File: src/rtl/mem_port_arbiter_if.sv
// Bundle of the fetch, load/store and memory-side signals of mem_port_arbiter.
// The slave modport is the arbiter's view; master is the surrounding fetch/LSU/memory side.
interface mem_port_arbiter_if #(
    parameter int AW = 32,
    parameter int DW = 32
);
    logic          if_req;
    logic [AW-1:0] if_addr;
    logic [DW-1:0] if_rdata;
    logic          if_ack;

    logic          d_req;
    logic          d_we;
    logic [AW-1:0] d_addr;
    logic [DW-1:0] d_wdata;
    logic [1:0]    d_size;
    logic [DW-1:0] d_rdata;
    logic          d_ack;

    logic          mem_req;
    logic          mem_we;
    logic [AW-1:0] mem_addr;
    logic [DW-1:0] mem_wdata;
    logic [3:0]    mem_be;
    logic [DW-1:0] mem_rdata;
    logic          mem_ready;

    logic          busy;

    modport master (
        output if_req, if_addr,
        input  if_rdata, if_ack,
        output d_req, d_we, d_addr, d_wdata, d_size,
        input  d_rdata, d_ack,
        input  mem_req, mem_we, mem_addr, mem_wdata, mem_be,
        output mem_rdata, mem_ready,
        input  busy
    );

    modport slave (
        input  if_req, if_addr,
        output if_rdata, if_ack,
        input  d_req, d_we, d_addr, d_wdata, d_size,
        output d_rdata, d_ack,
        output mem_req, mem_we, mem_addr, mem_wdata, mem_be,
        input  mem_rdata, mem_ready,
        output busy
    );
endinterface

File: src/rtl/mem_port_arbiter.sv
// Arbitrates the single-ported memory between instruction fetch and load/store (IDLE->ACCESS->DONE).
// Define MEMARB_FAIRNESS_EN to bound fetch starvation to STARVE_MAX consecutive data grants.
module mem_port_arbiter #(
    parameter int AW         = 32,
    parameter int DW         = 32,
    parameter int STARVE_MAX = 4
) (
    input  logic                clk,
    input  logic                reset,
    mem_port_arbiter_if.slave   bus
);
    localparam logic [1:0] S_IDLE   = 2'd0;
    localparam logic [1:0] S_ACCESS = 2'd1;
    localparam logic [1:0] S_DONE   = 2'd2;

    logic [1:0]    state_q,     state_d;
    logic          owner_q,     owner_d;     // 1 = load/store owns the port
    logic          mem_req_q,   mem_req_d;
    logic          mem_we_q,    mem_we_d;
    logic [AW-1:0] mem_addr_q,  mem_addr_d;
    logic [DW-1:0] mem_wdata_q, mem_wdata_d;
    logic [3:0]    mem_be_q,    mem_be_d;
    logic [DW-1:0] if_rdata_q,  if_rdata_d;
    logic [DW-1:0] d_rdata_q,   d_rdata_d;
    logic          if_ack_q,    if_ack_d;
    logic          d_ack_q,     d_ack_d;

    logic          any_req;
    logic          grant_data;
    logic          fetch_force;
    logic [3:0]    byte_be;
    logic [3:0]    half_be;
    logic [3:0]    d_be;

    // Lane decode: byte selects one lane by addr[1:0], half selects the pair chosen by addr[1].
    for (genvar gi = 0; gi < 4; gi++) begin : g_lane
        assign byte_be[gi] = (bus.d_addr[1:0] == 2'(gi));
        assign half_be[gi] = (bus.d_addr[1] == 1'(gi / 2));
    end

    always_comb begin
        d_be = 4'b1111;
        case (bus.d_size)
            2'b00:   d_be = byte_be;
            2'b01:   d_be = half_be;
            default: d_be = 4'b1111;
        endcase
    end

`ifdef MEMARB_FAIRNESS_EN
    localparam int CW = (STARVE_MAX < 1) ? 1 : $clog2(STARVE_MAX + 1);

    logic [CW-1:0] starve_q, starve_d;

    assign fetch_force = bus.if_req && (starve_q == CW'(STARVE_MAX));

    // Counts data grants that bypassed a waiting fetch; any fetch grant clears it.
    always_comb begin
        starve_d = starve_q;
        if (state_q == S_IDLE && any_req) begin
            if (!grant_data) begin
                starve_d = '0;
            end else if (bus.if_req && starve_q != CW'(STARVE_MAX)) begin
                starve_d = starve_q + 1'b1;
            end
        end
    end

    always_ff @(posedge clk) begin
        if (reset) begin
            starve_q <= '0;
        end else begin
            starve_q <= starve_d;
        end
    end
`else
    // Strict data priority; STARVE_MAX only matters in the fairness build.
    assign fetch_force = (STARVE_MAX < 0);
`endif

    assign any_req    = bus.if_req || bus.d_req;
    assign grant_data = bus.d_req && !fetch_force;

    always_comb begin
        state_d     = state_q;
        owner_d     = owner_q;
        mem_req_d   = mem_req_q;
        mem_we_d    = mem_we_q;
        mem_addr_d  = mem_addr_q;
        mem_wdata_d = mem_wdata_q;
        mem_be_d    = mem_be_q;
        if_rdata_d  = if_rdata_q;
        d_rdata_d   = d_rdata_q;
        if_ack_d    = 1'b0;
        d_ack_d     = 1'b0;

        case (state_q)
            S_IDLE: begin
                if (any_req) begin
                    owner_d     = grant_data;
                    mem_req_d   = 1'b1;
                    mem_we_d    = grant_data && bus.d_we;
                    mem_addr_d  = grant_data ? bus.d_addr  : bus.if_addr;
                    mem_wdata_d = grant_data ? bus.d_wdata : '0;
                    mem_be_d    = grant_data ? d_be        : 4'b1111;
                    state_d     = S_ACCESS;
                end
            end
            S_ACCESS: begin
                // Write completions also capture rdata; the value is simply don't-care.
                if (bus.mem_ready) begin
                    mem_req_d = 1'b0;
                    mem_we_d  = 1'b0;
                    if (owner_q) begin
                        d_rdata_d = bus.mem_rdata;
                        d_ack_d   = 1'b1;
                    end else begin
                        if_rdata_d = bus.mem_rdata;
                        if_ack_d   = 1'b1;
                    end
                    state_d = S_DONE;
                end
            end
            S_DONE: begin
                // One dead cycle lets the served requester drop its request before re-arbitration.
                state_d = S_IDLE;
            end
            default: begin
                mem_req_d = 1'b0;
                mem_we_d  = 1'b0;
                state_d   = S_IDLE;
            end
        endcase
    end

    always_ff @(posedge clk) begin
        if (reset) begin
            state_q     <= S_IDLE;
            owner_q     <= 1'b0;
            mem_req_q   <= 1'b0;
            mem_we_q    <= 1'b0;
            mem_addr_q  <= '0;
            mem_wdata_q <= '0;
            mem_be_q    <= '0;
            if_rdata_q  <= '0;
            d_rdata_q   <= '0;
            if_ack_q    <= 1'b0;
            d_ack_q     <= 1'b0;
        end else begin
            state_q     <= state_d;
            owner_q     <= owner_d;
            mem_req_q   <= mem_req_d;
            mem_we_q    <= mem_we_d;
            mem_addr_q  <= mem_addr_d;
            mem_wdata_q <= mem_wdata_d;
            mem_be_q    <= mem_be_d;
            if_rdata_q  <= if_rdata_d;
            d_rdata_q   <= d_rdata_d;
            if_ack_q    <= if_ack_d;
            d_ack_q     <= d_ack_d;
        end
    end

    assign bus.mem_req   = mem_req_q;
    assign bus.mem_we    = mem_we_q;
    assign bus.mem_addr  = mem_addr_q;
    assign bus.mem_wdata = mem_wdata_q;
    assign bus.mem_be    = mem_be_q;
    assign bus.if_rdata  = if_rdata_q;
    assign bus.if_ack    = if_ack_q;
    assign bus.d_rdata   = d_rdata_q;
    assign bus.d_ack     = d_ack_q;
    assign bus.busy      = (state_q != S_IDLE);

endmodule
File: src/flat_wrapper.sv
// flat-port wrapper written by rule: the top's interface ports become plain ports
module mem_port_arbiter_flat 
#(
    parameter int AW         = 32,
    parameter int DW         = 32,
    parameter int STARVE_MAX = 4
)
  (clk, reset, bus_if_req, bus_if_addr, bus_if_rdata, bus_if_ack, bus_d_req, bus_d_we, bus_d_addr, bus_d_wdata, bus_d_size, bus_d_rdata, bus_d_ack, bus_mem_req, bus_mem_we, bus_mem_addr, bus_mem_wdata, bus_mem_be, bus_mem_rdata, bus_mem_ready, bus_busy);
  mem_port_arbiter_if #(.AW(AW), .DW(DW)) bus_i ();
  input  logic clk;
  input  logic reset;
  input wire logic [$bits(bus_i.if_req)-1:0] bus_if_req;
  input wire logic [$bits(bus_i.if_addr)-1:0] bus_if_addr;
  output wire logic [$bits(bus_i.if_rdata)-1:0] bus_if_rdata;
  output wire logic [$bits(bus_i.if_ack)-1:0] bus_if_ack;
  input wire logic [$bits(bus_i.d_req)-1:0] bus_d_req;
  input wire logic [$bits(bus_i.d_we)-1:0] bus_d_we;
  input wire logic [$bits(bus_i.d_addr)-1:0] bus_d_addr;
  input wire logic [$bits(bus_i.d_wdata)-1:0] bus_d_wdata;
  input wire logic [$bits(bus_i.d_size)-1:0] bus_d_size;
  output wire logic [$bits(bus_i.d_rdata)-1:0] bus_d_rdata;
  output wire logic [$bits(bus_i.d_ack)-1:0] bus_d_ack;
  output wire logic [$bits(bus_i.mem_req)-1:0] bus_mem_req;
  output wire logic [$bits(bus_i.mem_we)-1:0] bus_mem_we;
  output wire logic [$bits(bus_i.mem_addr)-1:0] bus_mem_addr;
  output wire logic [$bits(bus_i.mem_wdata)-1:0] bus_mem_wdata;
  output wire logic [$bits(bus_i.mem_be)-1:0] bus_mem_be;
  input wire logic [$bits(bus_i.mem_rdata)-1:0] bus_mem_rdata;
  input wire logic [$bits(bus_i.mem_ready)-1:0] bus_mem_ready;
  output wire logic [$bits(bus_i.busy)-1:0] bus_busy;
  assign bus_i.if_req = bus_if_req;
  assign bus_i.if_addr = bus_if_addr;
  assign bus_if_rdata = bus_i.if_rdata;
  assign bus_if_ack = bus_i.if_ack;
  assign bus_i.d_req = bus_d_req;
  assign bus_i.d_we = bus_d_we;
  assign bus_i.d_addr = bus_d_addr;
  assign bus_i.d_wdata = bus_d_wdata;
  assign bus_i.d_size = bus_d_size;
  assign bus_d_rdata = bus_i.d_rdata;
  assign bus_d_ack = bus_i.d_ack;
  assign bus_mem_req = bus_i.mem_req;
  assign bus_mem_we = bus_i.mem_we;
  assign bus_mem_addr = bus_i.mem_addr;
  assign bus_mem_wdata = bus_i.mem_wdata;
  assign bus_mem_be = bus_i.mem_be;
  assign bus_i.mem_rdata = bus_mem_rdata;
  assign bus_i.mem_ready = bus_mem_ready;
  assign bus_busy = bus_i.busy;
  mem_port_arbiter #(.AW(AW), .DW(DW), .STARVE_MAX(STARVE_MAX)) u_core (.clk(clk), .reset(reset), .bus(bus_i));
endmodule
File: config.mk
export PLATFORM = ihp-sg13g2
export DESIGN_NAME = mem_port_arbiter_flat
export DESIGN_NICKNAME = d
export VERILOG_FILES = /design/src/rtl/mem_port_arbiter_if.sv /design/src/rtl/mem_port_arbiter.sv /design/src/flat_wrapper.sv
export SDC_FILE = /design/constraint.sdc
export NUM_CORES = 1
export LEC_CHECK = 0
export ABC_AREA = 0
export BUFFER_PORTS_ARGS = -buffer_cell sg13g2_buf_4
export CAP_MARGIN = 10
export CORE_MARGIN = 22
export CORE_UTILIZATION = 45
export DETAILED_ROUTE_END_ITERATION = 12
export MAX_ROUTING_LAYER = Metal4
export PLACE_DENSITY = 0.82
export SETUP_SLACK_MARGIN = 0.15
export SLEW_MARGIN = 15
export SYNTH_ARGS = -nofsm -noshare
export SYNTH_HDL_FRONTEND = slang
export SYNTH_SLANG_ARGS = --single-unit
export TNS_END_PERCENT = 20
File: constraint.sdc
create_clock -name clk -period 2.1 [get_ports clk]
set_input_delay 0.105 -clock clk [delete_from_list [all_inputs] [get_ports clk]]
set_output_delay 0.105 -clock clk [all_outputs]
set_load 0.02 [all_outputs]
==> results of run 1 <==
==> logic make-up (layout without fill, tap and decap cells) <==
family / Yosys count / in the layout / synth area share, %
other: 1 / 139 / 0.0596
AND/OR/NAND/NOR: 212 / 212 / 15.8
AO/OA/AOI/OAI: 109 / 109 / 8.30
flip-flops: 139 / 139 / 55.9
multiplexers: 96 / 96 / 14.3
buffers and inverters: 69 / 482 / 5.59
==> layout make-up <==
cell class	instances	area [µm²]
tie	139	1010
sequential	139	6810
multi-input combinational	417	4680
inverter	9	50.8
fill	1146	7100
timing repair buffer	413	5470
clock buffer	49	1500
clock inverter	11	59.9
==> layer usage <==
metal	GRT usage [%]	up-vias	part of all wire (%)
Metal1	-	3239	-
Metal2	28.7	2750	61
Metal3	13.2	109	37
Metal4	0.114	0	2.6
Metal5	-	-	0
==> placed cells by master (no fill, tap or decap) <==
| master | netlist | routed |
|---|---|---|
| buf_4 | 12 | 272 |
| dfrbpq_1 | 139 | 139 |
| tiehi | 1 | 139 |
| nor2b_1 | 97 | 97 |
| mux2_1 | 94 | 94 |
| buf_1 | 21 | 78 |
| a21oi_1 | 67 | 67 |
| nor3_1 | 65 | 65 |
| dlygate4sd3_1 | 0 | 53 |
| o21ai_1 | 38 | 38 |
| nand3_1 | 33 | 33 |
| buf_8 | 4 | 33 |
| inv_1 | 8 | 19 |
| buf_16 | 0 | 16 |
| buf_2 | 23 | 10 |
| nand2_1 | 5 | 5 |
| nor2_1 | 4 | 4 |
| a221oi_1 | 4 | 4 |
| mux2_2 | 2 | 2 |
| nand2b_1 | 2 | 2 |
| inv_2 | 1 | 1 |
| nand3b_1 | 1 | 1 |
| nor2_2 | 1 | 1 |
| nor3_2 | 1 | 1 |
| or2_1 | 1 | 1 |
| nand2_2 | 1 | 1 |
| nand4_1 | 1 | 1 |
==> registers in the layout, indices dropped and copies added (netlist names) <==
signal / cells
u_core.bus.d_ack: 1
u_core.bus.d_rdata: 32
u_core.bus.if_ack: 1
u_core.bus.if_rdata: 32
u_core.bus.mem_addr: 32
u_core.bus.mem_be: 4
u_core.bus.mem_req: 1
u_core.bus.mem_wdata: 32
u_core.bus.mem_we: 1
u_core.owner_q: 1
u_core.state_q: 2
==> critical path, cell delays in order, from the launching register on <==
cell and delay, ns:
dfrbpq_1 0.19, nor2_1 0.24, buf_1 0.21, buf_1 0.20, buf_1 0.22, nand3_1 0.15
a21oi_1 0.13
==> metrics by stage <==
stage	power, mW	setup WS (ns)	hold WS [ns]	utilization, %
CTS	8.02	0.623	0.000465	73.1
finish	8.00	0.623	0.0168	73.4
global placement	4.71	0.720	0.283	64.3
floorplan	4.30	1.19	0.213	-
detailed placement	4.72	0.692	0.285	64.3
global route	8.25	0.491	0.000577	73.4
==> power groups by stage <==
stage / sequential (mW) / combinational [mW] / clock (mW)
final: 3.84 / 0.936 / 3.23
after CTS: 3.84 / 0.921 / 3.26
after detailed placement: 3.87 / 0.856 / 0
after global routing: 3.85 / 1.00 / 3.39
after floorplan: 3.93 / 0.367 / 0
after global placement: 3.86 / 0.845 / 0
==> final timing paths <==
check / startpoint / to / slack, ns / depth (start not counted)
setup / recovery: u_core.state_q[1] / u_core.bus.mem_wdata[8] / 0.62 / 6
hold / removal: bus_mem_rdata[16] / u_core.bus.if_rdata[16] / 0.02 / 3
setup reg to reg: u_core.state_q[1] / u_core.bus.mem_wdata[8] / 0.62 / 6
hold reg to reg: u_core.bus.mem_addr[15] / u_core.bus.mem_addr[15] / 0.29 / 2
==> timing repair <==
item / CTS / global route
hold buffers: 49 / 4
hold endpoints to repair: 52 / 5
resized for setup: 0 / 0
==> reports/metrics.cfg, run 1 <==
[outcome]
status=complete, but fails checks
violations=fanout limit

[route]
ant_nets=0
drt_iter0_markers=366
wl_metal2_um=20200
viasPerCell=5.18
drc=0
wire_per_inst_um=28.3
wl_metal3_um=12200
via_count=6098
drt-pass1-iter-count=4
wl_um=33300
route.metal4.wl_um=876

[timing]
drv_fanout=1
period_needed_ns=1.48
slew_viol_final=0
rsz0062_at_grt=false
hold_violations=0
worst_pin_slew_ns=0.531
slew_headroom_pct=78.8
finalCritPeriodShare_pct=70.3
fin_skew_ns=0.00731
setup_viol=0
fmax_mhz=677
tns_ns=0

[clocking]
cts_setup_buffers=0
path_clk_slew_ns=0.02
cts_tree=done
clockBufferDepth=3
clk_latency_ns=0.37
numCtsBuffers=49
htreeDepth=5
root_buffer=buf_8
cts.sinks=139

[finish]
nets=1304
fin_area_um2=19600
syn2layout_area_growth_pct=60.8
fin_cells=1177
drive_gt1_share_pct=28.6
diodes=0

[pwr]
sequentialPowerShare_pct=48.0
power_switching_mw=1.46
switching_share_pct=18.2
p_per_area_nw_per_um2=409
ir_drop_uv=6380
p_int_mw=6.54
clkPwrFrac_pct=40.3
p_leak_nw=632
power_frac_comb_pct=11.7

[grt]
grt_pass1_wl_um=48600
grt_pass1_vias=6527
grt_antenna_before_repair=0
grt_overflow_total=0
grtUsageTotal_pct=13.9
grt_max_degree=17

[die]
die_y_um=208
die_area_um2=43500
tap-cell-count=0
rows=43
start_util_pct=45.6
io_pins=273
fp.coreArea_um2=26700
die_w_um=208

[yosys]
synth-seq-area-share_pct=55.9
synth_seq_cells=139
synthesis.area_um2=12200
synth_top_cell_area_share_pct=55.9
synth.avg_cell_area_um2=19.5
synth_ff_type=dfrbpq_1
yosys_warnings=1
yosysTopAreaCell=dfrbpq_1
synth_common_cells=dfrbpq_1 (139), nor2b_1 (97), mux2_1 (94)
synth.area.top_cells=dfrbpq_1 (56%), mux2_1 (14%), nor2b_1 (7.2%)
netlist-cell-type-count=25
synth.most_common_cell=dfrbpq_1
syn_inst=626

[setup_path]
cp-start-kind=flip-flop
crit_type=reg -> reg
cp.arrival_ns=1.70
cp.required_ns=2.33
cp-end-kind=flip-flop
crit_path_max_fanout=8

[worst_hold_path]
hold_class=in -> reg

[flow_run]
maxCapViolCount=0

[placed_design]
io_buffers=272
gp_congestion=0.681
hpwl_um=25600
dpl-instance-area_um2=17200
place_inst=1064

Note: power is estimated with default switching activity, not from simulation.
==> run 2, diff against run 1 <==
--- a/config.mk
+++ b/config.mk
@@ -12,7 +12,7 @@
 export CORE_UTILIZATION = 45
 export DETAILED_ROUTE_END_ITERATION = 12
 export MAX_ROUTING_LAYER = Metal4
-export PLACE_DENSITY = 0.82
+export PLACE_DENSITY = 0.85
 export SETUP_SLACK_MARGIN = 0.15
 export SLEW_MARGIN = 15
 export SYNTH_ARGS = -nofsm -noshare
==> constraint.sdc (replaced) <==
create_clock -name clk -period 1.35 [get_ports clk]
set_input_delay 0.0675 -clock clk [delete_from_list [all_inputs] [get_ports clk]]
set_output_delay 0.0675 -clock clk [all_outputs]
set_load 0.02 [all_outputs]
==> run 2 against run 1 <==
The flow still finishes with violations (fanout limit); total power up 57%; worst setup slack worse by 0.43 ns; design area up 2.8%; critical path type unchanged; first-iteration DRC count up 3.0%; sequential cell count unchanged; clock skew about the same; critical endpoint is now u_core.bus.mem_wdata[4]; clock power up 56%; hold slack better by 0.0056 ns.
==> reports/metrics.cfg, run 2 (synthesis gave the netlist of run 1 again) <==
[outcome]
status=complete, but fails checks
violations=fanout limit

[finish]
fin_cells=1215
final-seq-area_um2=6810
syn2layout_area_growth_pct=65.4
nets=1342
layout_commonest_cell=buf_4
diodes=0
drive_gt1_share_pct=28.3
multi_input_area_um2=4680
final_cell_mix=buf_4 (273), dfrbpq_1 (139), tiehi (139)
nFillCells=1076
fin_area_um2=20100
final_core_util_pct=75.5

[grt]
globalRoutemetal4Util_pct=0.382
grt_antenna_before_repair=0
grt_max_degree=17
metal2_usage_pct=30.3
grt_util_metal3_pct=14.3
grt_pass1_vias=6846
grtUsageTotal_pct=14.9
grt_overflow_total=0
top_usage_layer=Metal2
grt_pass1_wl_um=52100

[pwr]
p_per_area_nw_per_um2=624
p_int_mw=10.2
sequentialPowerShare_pct=47.6
clkPwrFrac_pct=40.1
power_frac_comb_pct=12.3
finalPower_mw=12.6
switching_share_pct=18.5
p_leak_nw=616
power_switching_mw=2.32
ir_drop_uv=5600

[die]
rows=43
die_w_um=208
die_y_um=208
tap-cell-count=0
start_util_pct=45.6
fp.coreArea_um2=26700
io_pins=273
die_area_um2=43500

[route]
ant_nets=0
via_count=6609
drt-pass1-iter-count=5
drt_iter0_markers=377
wl_um=35100
viasPerCell=5.44
wire_per_inst_um=28.9
drc=0

[timing]
setup_ws_ns=0.190
tns_ns=0
drv_fanout=1
fmax_mhz=862
slew_viol_final=0
timing.hold.ws_ns=0.0224
rsz0062_at_grt=true
finalCritPeriodShare_pct=85.9
hold_violations=0
worst_pin_slew_ns=0.237
fin_skew_ns=0.00758
setup_viol=0
slew_headroom_pct=90.5
period_needed_ns=1.16

[setup_path]
crit_type=reg -> reg
cp-endpoint=u_core.bus.mem_wdata[4]
r2r-start=u_core.state_q[0]
reg2reg_slack_ns=0.19
cp.required_ns=1.58
crit_path_max_fanout=8
cp.arrival_ns=1.39
cp-start-kind=flip-flop
startpoint=u_core.state_q[0]
r2r_cells=6
cp-end-kind=flip-flop
rr_endpoint=u_core.bus.mem_wdata[4]

[clocking]
clk_latency_ns=0.37
numCtsBuffers=49
htreeDepth=5
clockBufferDepth=3
root_buffer=buf_8
cts_tree=done
path_clk_slew_ns=0.02
cts.sinks=139

[placed_design]
place_inst=1078
dpl-instance-area_um2=17300
dp_slack_ns=0.169
io_buffers=272
hpwl_um=26000
gp_congestion=0.688

[worst_hold_path]
hold_class=in -> reg

[flow_run]
maxCapViolCount=0

-- run 2: worst min-delay path by stage --
| stage | startpoint | endpoint | slack (ns) | depth (start not counted) |
|---|---|---|---|---|
| floorplan | bus_d_we | u_core.bus.mem_we | 0.18 | 2 |
| global placement | bus_d_we | u_core.bus.mem_we | 0.25 | 3 |
| detailed placement | bus_d_we | u_core.bus.mem_we | 0.25 | 3 |
| CTS | bus_if_addr[11] | u_core.bus.mem_addr[11] | 0.003 | 4 |
| global route | bus_d_addr[16] | u_core.bus.mem_addr[16] | 0.02 | 4 |
| finish | bus_d_addr[7] | u_core.bus.mem_addr[7] | 0.02 | 4 |
-- run 2: power groups by stage --
stage | sequential (mW) | combinational [mW] | clock (mW)
floorplan | 6.12 | 0.571 | 0
global placement | 6.01 | 1.34 | 0
detailed placement | 6.02 | 1.36 | 0
CTS | 5.98 | 1.52 | 5.08
global route | 5.99 | 1.66 | 5.31
finish | 5.98 | 1.55 | 5.04
-- run 2: area by class of cell --
cell class              instances  area share [%]
tie cells                     139            5.01
clock inverters                11           0.297
clock buffers                  49            7.47
multi-input cells             417            23.3
inverters                       9           0.252
repair buffers                451            29.9
flip-flops and latches        139            33.8
-- run 2: routing by layer --
metal	wire (µm)	share of wire, %
Metal2	20400	58
Metal3	13100	37
Metal5	0	0
Metal4	1630	4.6
-- run 2: timing repair --
item                                   in CTS  in global routing
endpoints found under the hold margin     106                  0
setup endpoints to repair                   2                 31
gates resized for setup                     2                  1
setup buffers                               0                  2
pin swaps                                   0                  2
hold buffers                               75                  0
-- run 2: critical path: stages (launching register included) --
cell,delay (ns)
dfrbpq_1,0.20
nor2_2,0.10
buf_8,0.10
buf_2,0.13
buf_2,0.16
nand3_1,0.18
a21oi_1,0.14
==> run 3, diff against run 2 <==
==> constraint.sdc (replaced) <==
create_clock -name clk -period 1.35 [get_ports clk]
set_input_delay 0.2025 -clock clk [delete_from_list [all_inputs] [get_ports clk]]
set_output_delay 0.2025 -clock clk [all_outputs]
set_load 0.02 [all_outputs]
==> run 3 against run 2 <==
Routed wire length down 6.3%; the flow still finishes with violations (fanout limit); core utilization down 3.8 points; largest power group unchanged; design area down 5.1%; sequential cell count unchanged.
==> reports/metrics.cfg, run 3 (synthesis gave the netlist of run 1 again) <==
[outcome]
status=complete, but fails checks
violations=fanout limit

[timing]
setup_viol=0
drv_fanout=1
slew_viol_final=0
fin_skew_ns=0.00722
tns_ns=0
worst_pin_slew_ns=0.215
slew_headroom_pct=91.4
period_needed_ns=1.14
finalCritPeriodShare_pct=84.2
fmax_mhz=880
rsz0062_at_grt=true
hold_violations=0

[pwr]
sequentialPowerShare_pct=48.0
ir_drop_uv=19900
p_per_area_nw_per_um2=651
power_frac_comb_pct=11.4
p_leak_nw=650
p_int_mw=10.1
power_switching_mw=2.29
clkPwrFrac_pct=40.6
switching_share_pct=18.4

[finish]
final_cell_mix=buf_4 (276), tiehi (139), dfrbpq_1 (137)
diodes=0
fin_cells=1154
nets=1281
layout_commonest_cell=buf_4
drive_gt1_share_pct=30.7
nFillCells=1188
syn2layout_area_growth_pct=57.0

[route]
viasPerCell=5.26
drc=0
drt-pass1-iter-count=4
wire_per_inst_um=28.5
wl_um=32900
via_count=6073
drt_iter0_markers=383
ant_nets=0

[setup_path]
cp.arrival_ns=0.93
crit_path_max_fanout=7
cp-end-kind=output pin
crit_type=reg -> out
cp-start-kind=flip-flop
cp.required_ns=1.15

[clocking]
root_buffer=buf_8
cts.sinks=139
htreeDepth=5
numCtsBuffers=49
clk_latency_ns=0.37
path_clk_slew_ns=0.03
cts_tree=done
clockBufferDepth=3

[die]
rows=43
fp.coreArea_um2=26700
die_y_um=208
tap-cell-count=0
io_pins=273
die_area_um2=43500
die_w_um=208
start_util_pct=45.6

[grt]
grt_max_degree=17
grt_pass1_wl_um=47800
grtUsageTotal_pct=13.9
grt_pass1_vias=6353
grt_antenna_before_repair=0
grt_overflow_total=0

[flow_run]
maxCapViolCount=0

[placed_design]
io_buffers=272
gp_congestion=0.683
hpwl_um=26600
place_inst=1090

[worst_hold_path]
hold_class=in -> reg

## run 3: changes by cell type in the layout (fill, tap and decap cells not counted), sizes merged
cell / before / now
dlygate4sd3: 75 / 3
buf: 425 / 436
## run 3: area by class of cell
| type | instances | area (µm²) | area share [%] |
|---|---|---|---|
| Sequential cell | 139 | 6810 | 35.6 |
| Timing Repair Buffer | 390 | 5000 | 26.1 |
| Multi-Input combinational cell | 417 | 4680 | 24.5 |
| Clock buffer | 49 | 1500 | 7.87 |
| Inverter | 9 | 50.8 | 0.266 |
| Tie cell | 139 | 1010 | 5.28 |
| Clock inverter | 11 | 59.9 | 0.313 |
## run 3: path summary, 6_finish.rpt
check | slack, ns | endpoint | depth (start not counted) | from
setup / recovery | 0.21 | bus_busy | 5 | u_core.state_q[1]
hold / removal | 0.02 | u_core.bus.mem_wdata[30] | 3 | bus_d_wdata[30]
setup reg to reg | 0.23 | u_core.bus.mem_we | 6 | u_core.state_q[1]
hold reg to reg | 0.29 | u_core.bus.mem_addr[26] | 2 | u_core.bus.mem_addr[26]
## run 3: metal layers
layer   vias to the layer above  track usage [%]  wire, µm
Metal1                     3204                -         -
Metal2                     2735             28.3     19500
Metal3                      134             13.4     12500
Metal4                        0            0.165       974
Metal5                        -                -         0
## run 3: timing repair
item / in CTS / in global routing
pin swaps: 1 / 0
setup buffers: 1 / 0
hold endpoints to repair: 2 / 1
hold buffers: 2 / 1
resized for setup: 5 / 5
endpoints found under the setup margin: 1 / 19
## run 3: worst max-delay path, cell delays in order, from the launching register on
cell	delay (ns)
dfrbpq_2	0.19
nor2_2	0.08
inv_2	0.05
buf_4	0.09
buf_8	0.08
buf_4	0.08
## run 3: metrics by stage
stage	util [%]	area, µm²	power [mW]	hold slack (ns)	setup WS (ns)
6_report	71.7	19100	12.4	0.0203	0.213
5_1_grt	71.7	19100	12.8	0.00148	0.136
4_1_cts	71.5	19100	12.5	0.000674	0.162
3_5_place_dp	65.4	17500	7.40	0.289	0.234
3_3_place_gp	65.4	17500	7.37	0.284	0.249
2_1_floorplan	-	13200	6.69	0.277	0.439
## run 3: power by group through the flow
stage                     Combinational (mW)  Sequential, mW  Clock, mW
after floorplan                        0.571            6.12          0
after global placement                  1.36            6.01          0
after detailed placement                1.38            6.01          0
after CTS                               1.41            5.97       5.09
after global routing                    1.52            5.99       5.30
final                                   1.41            5.97       5.05
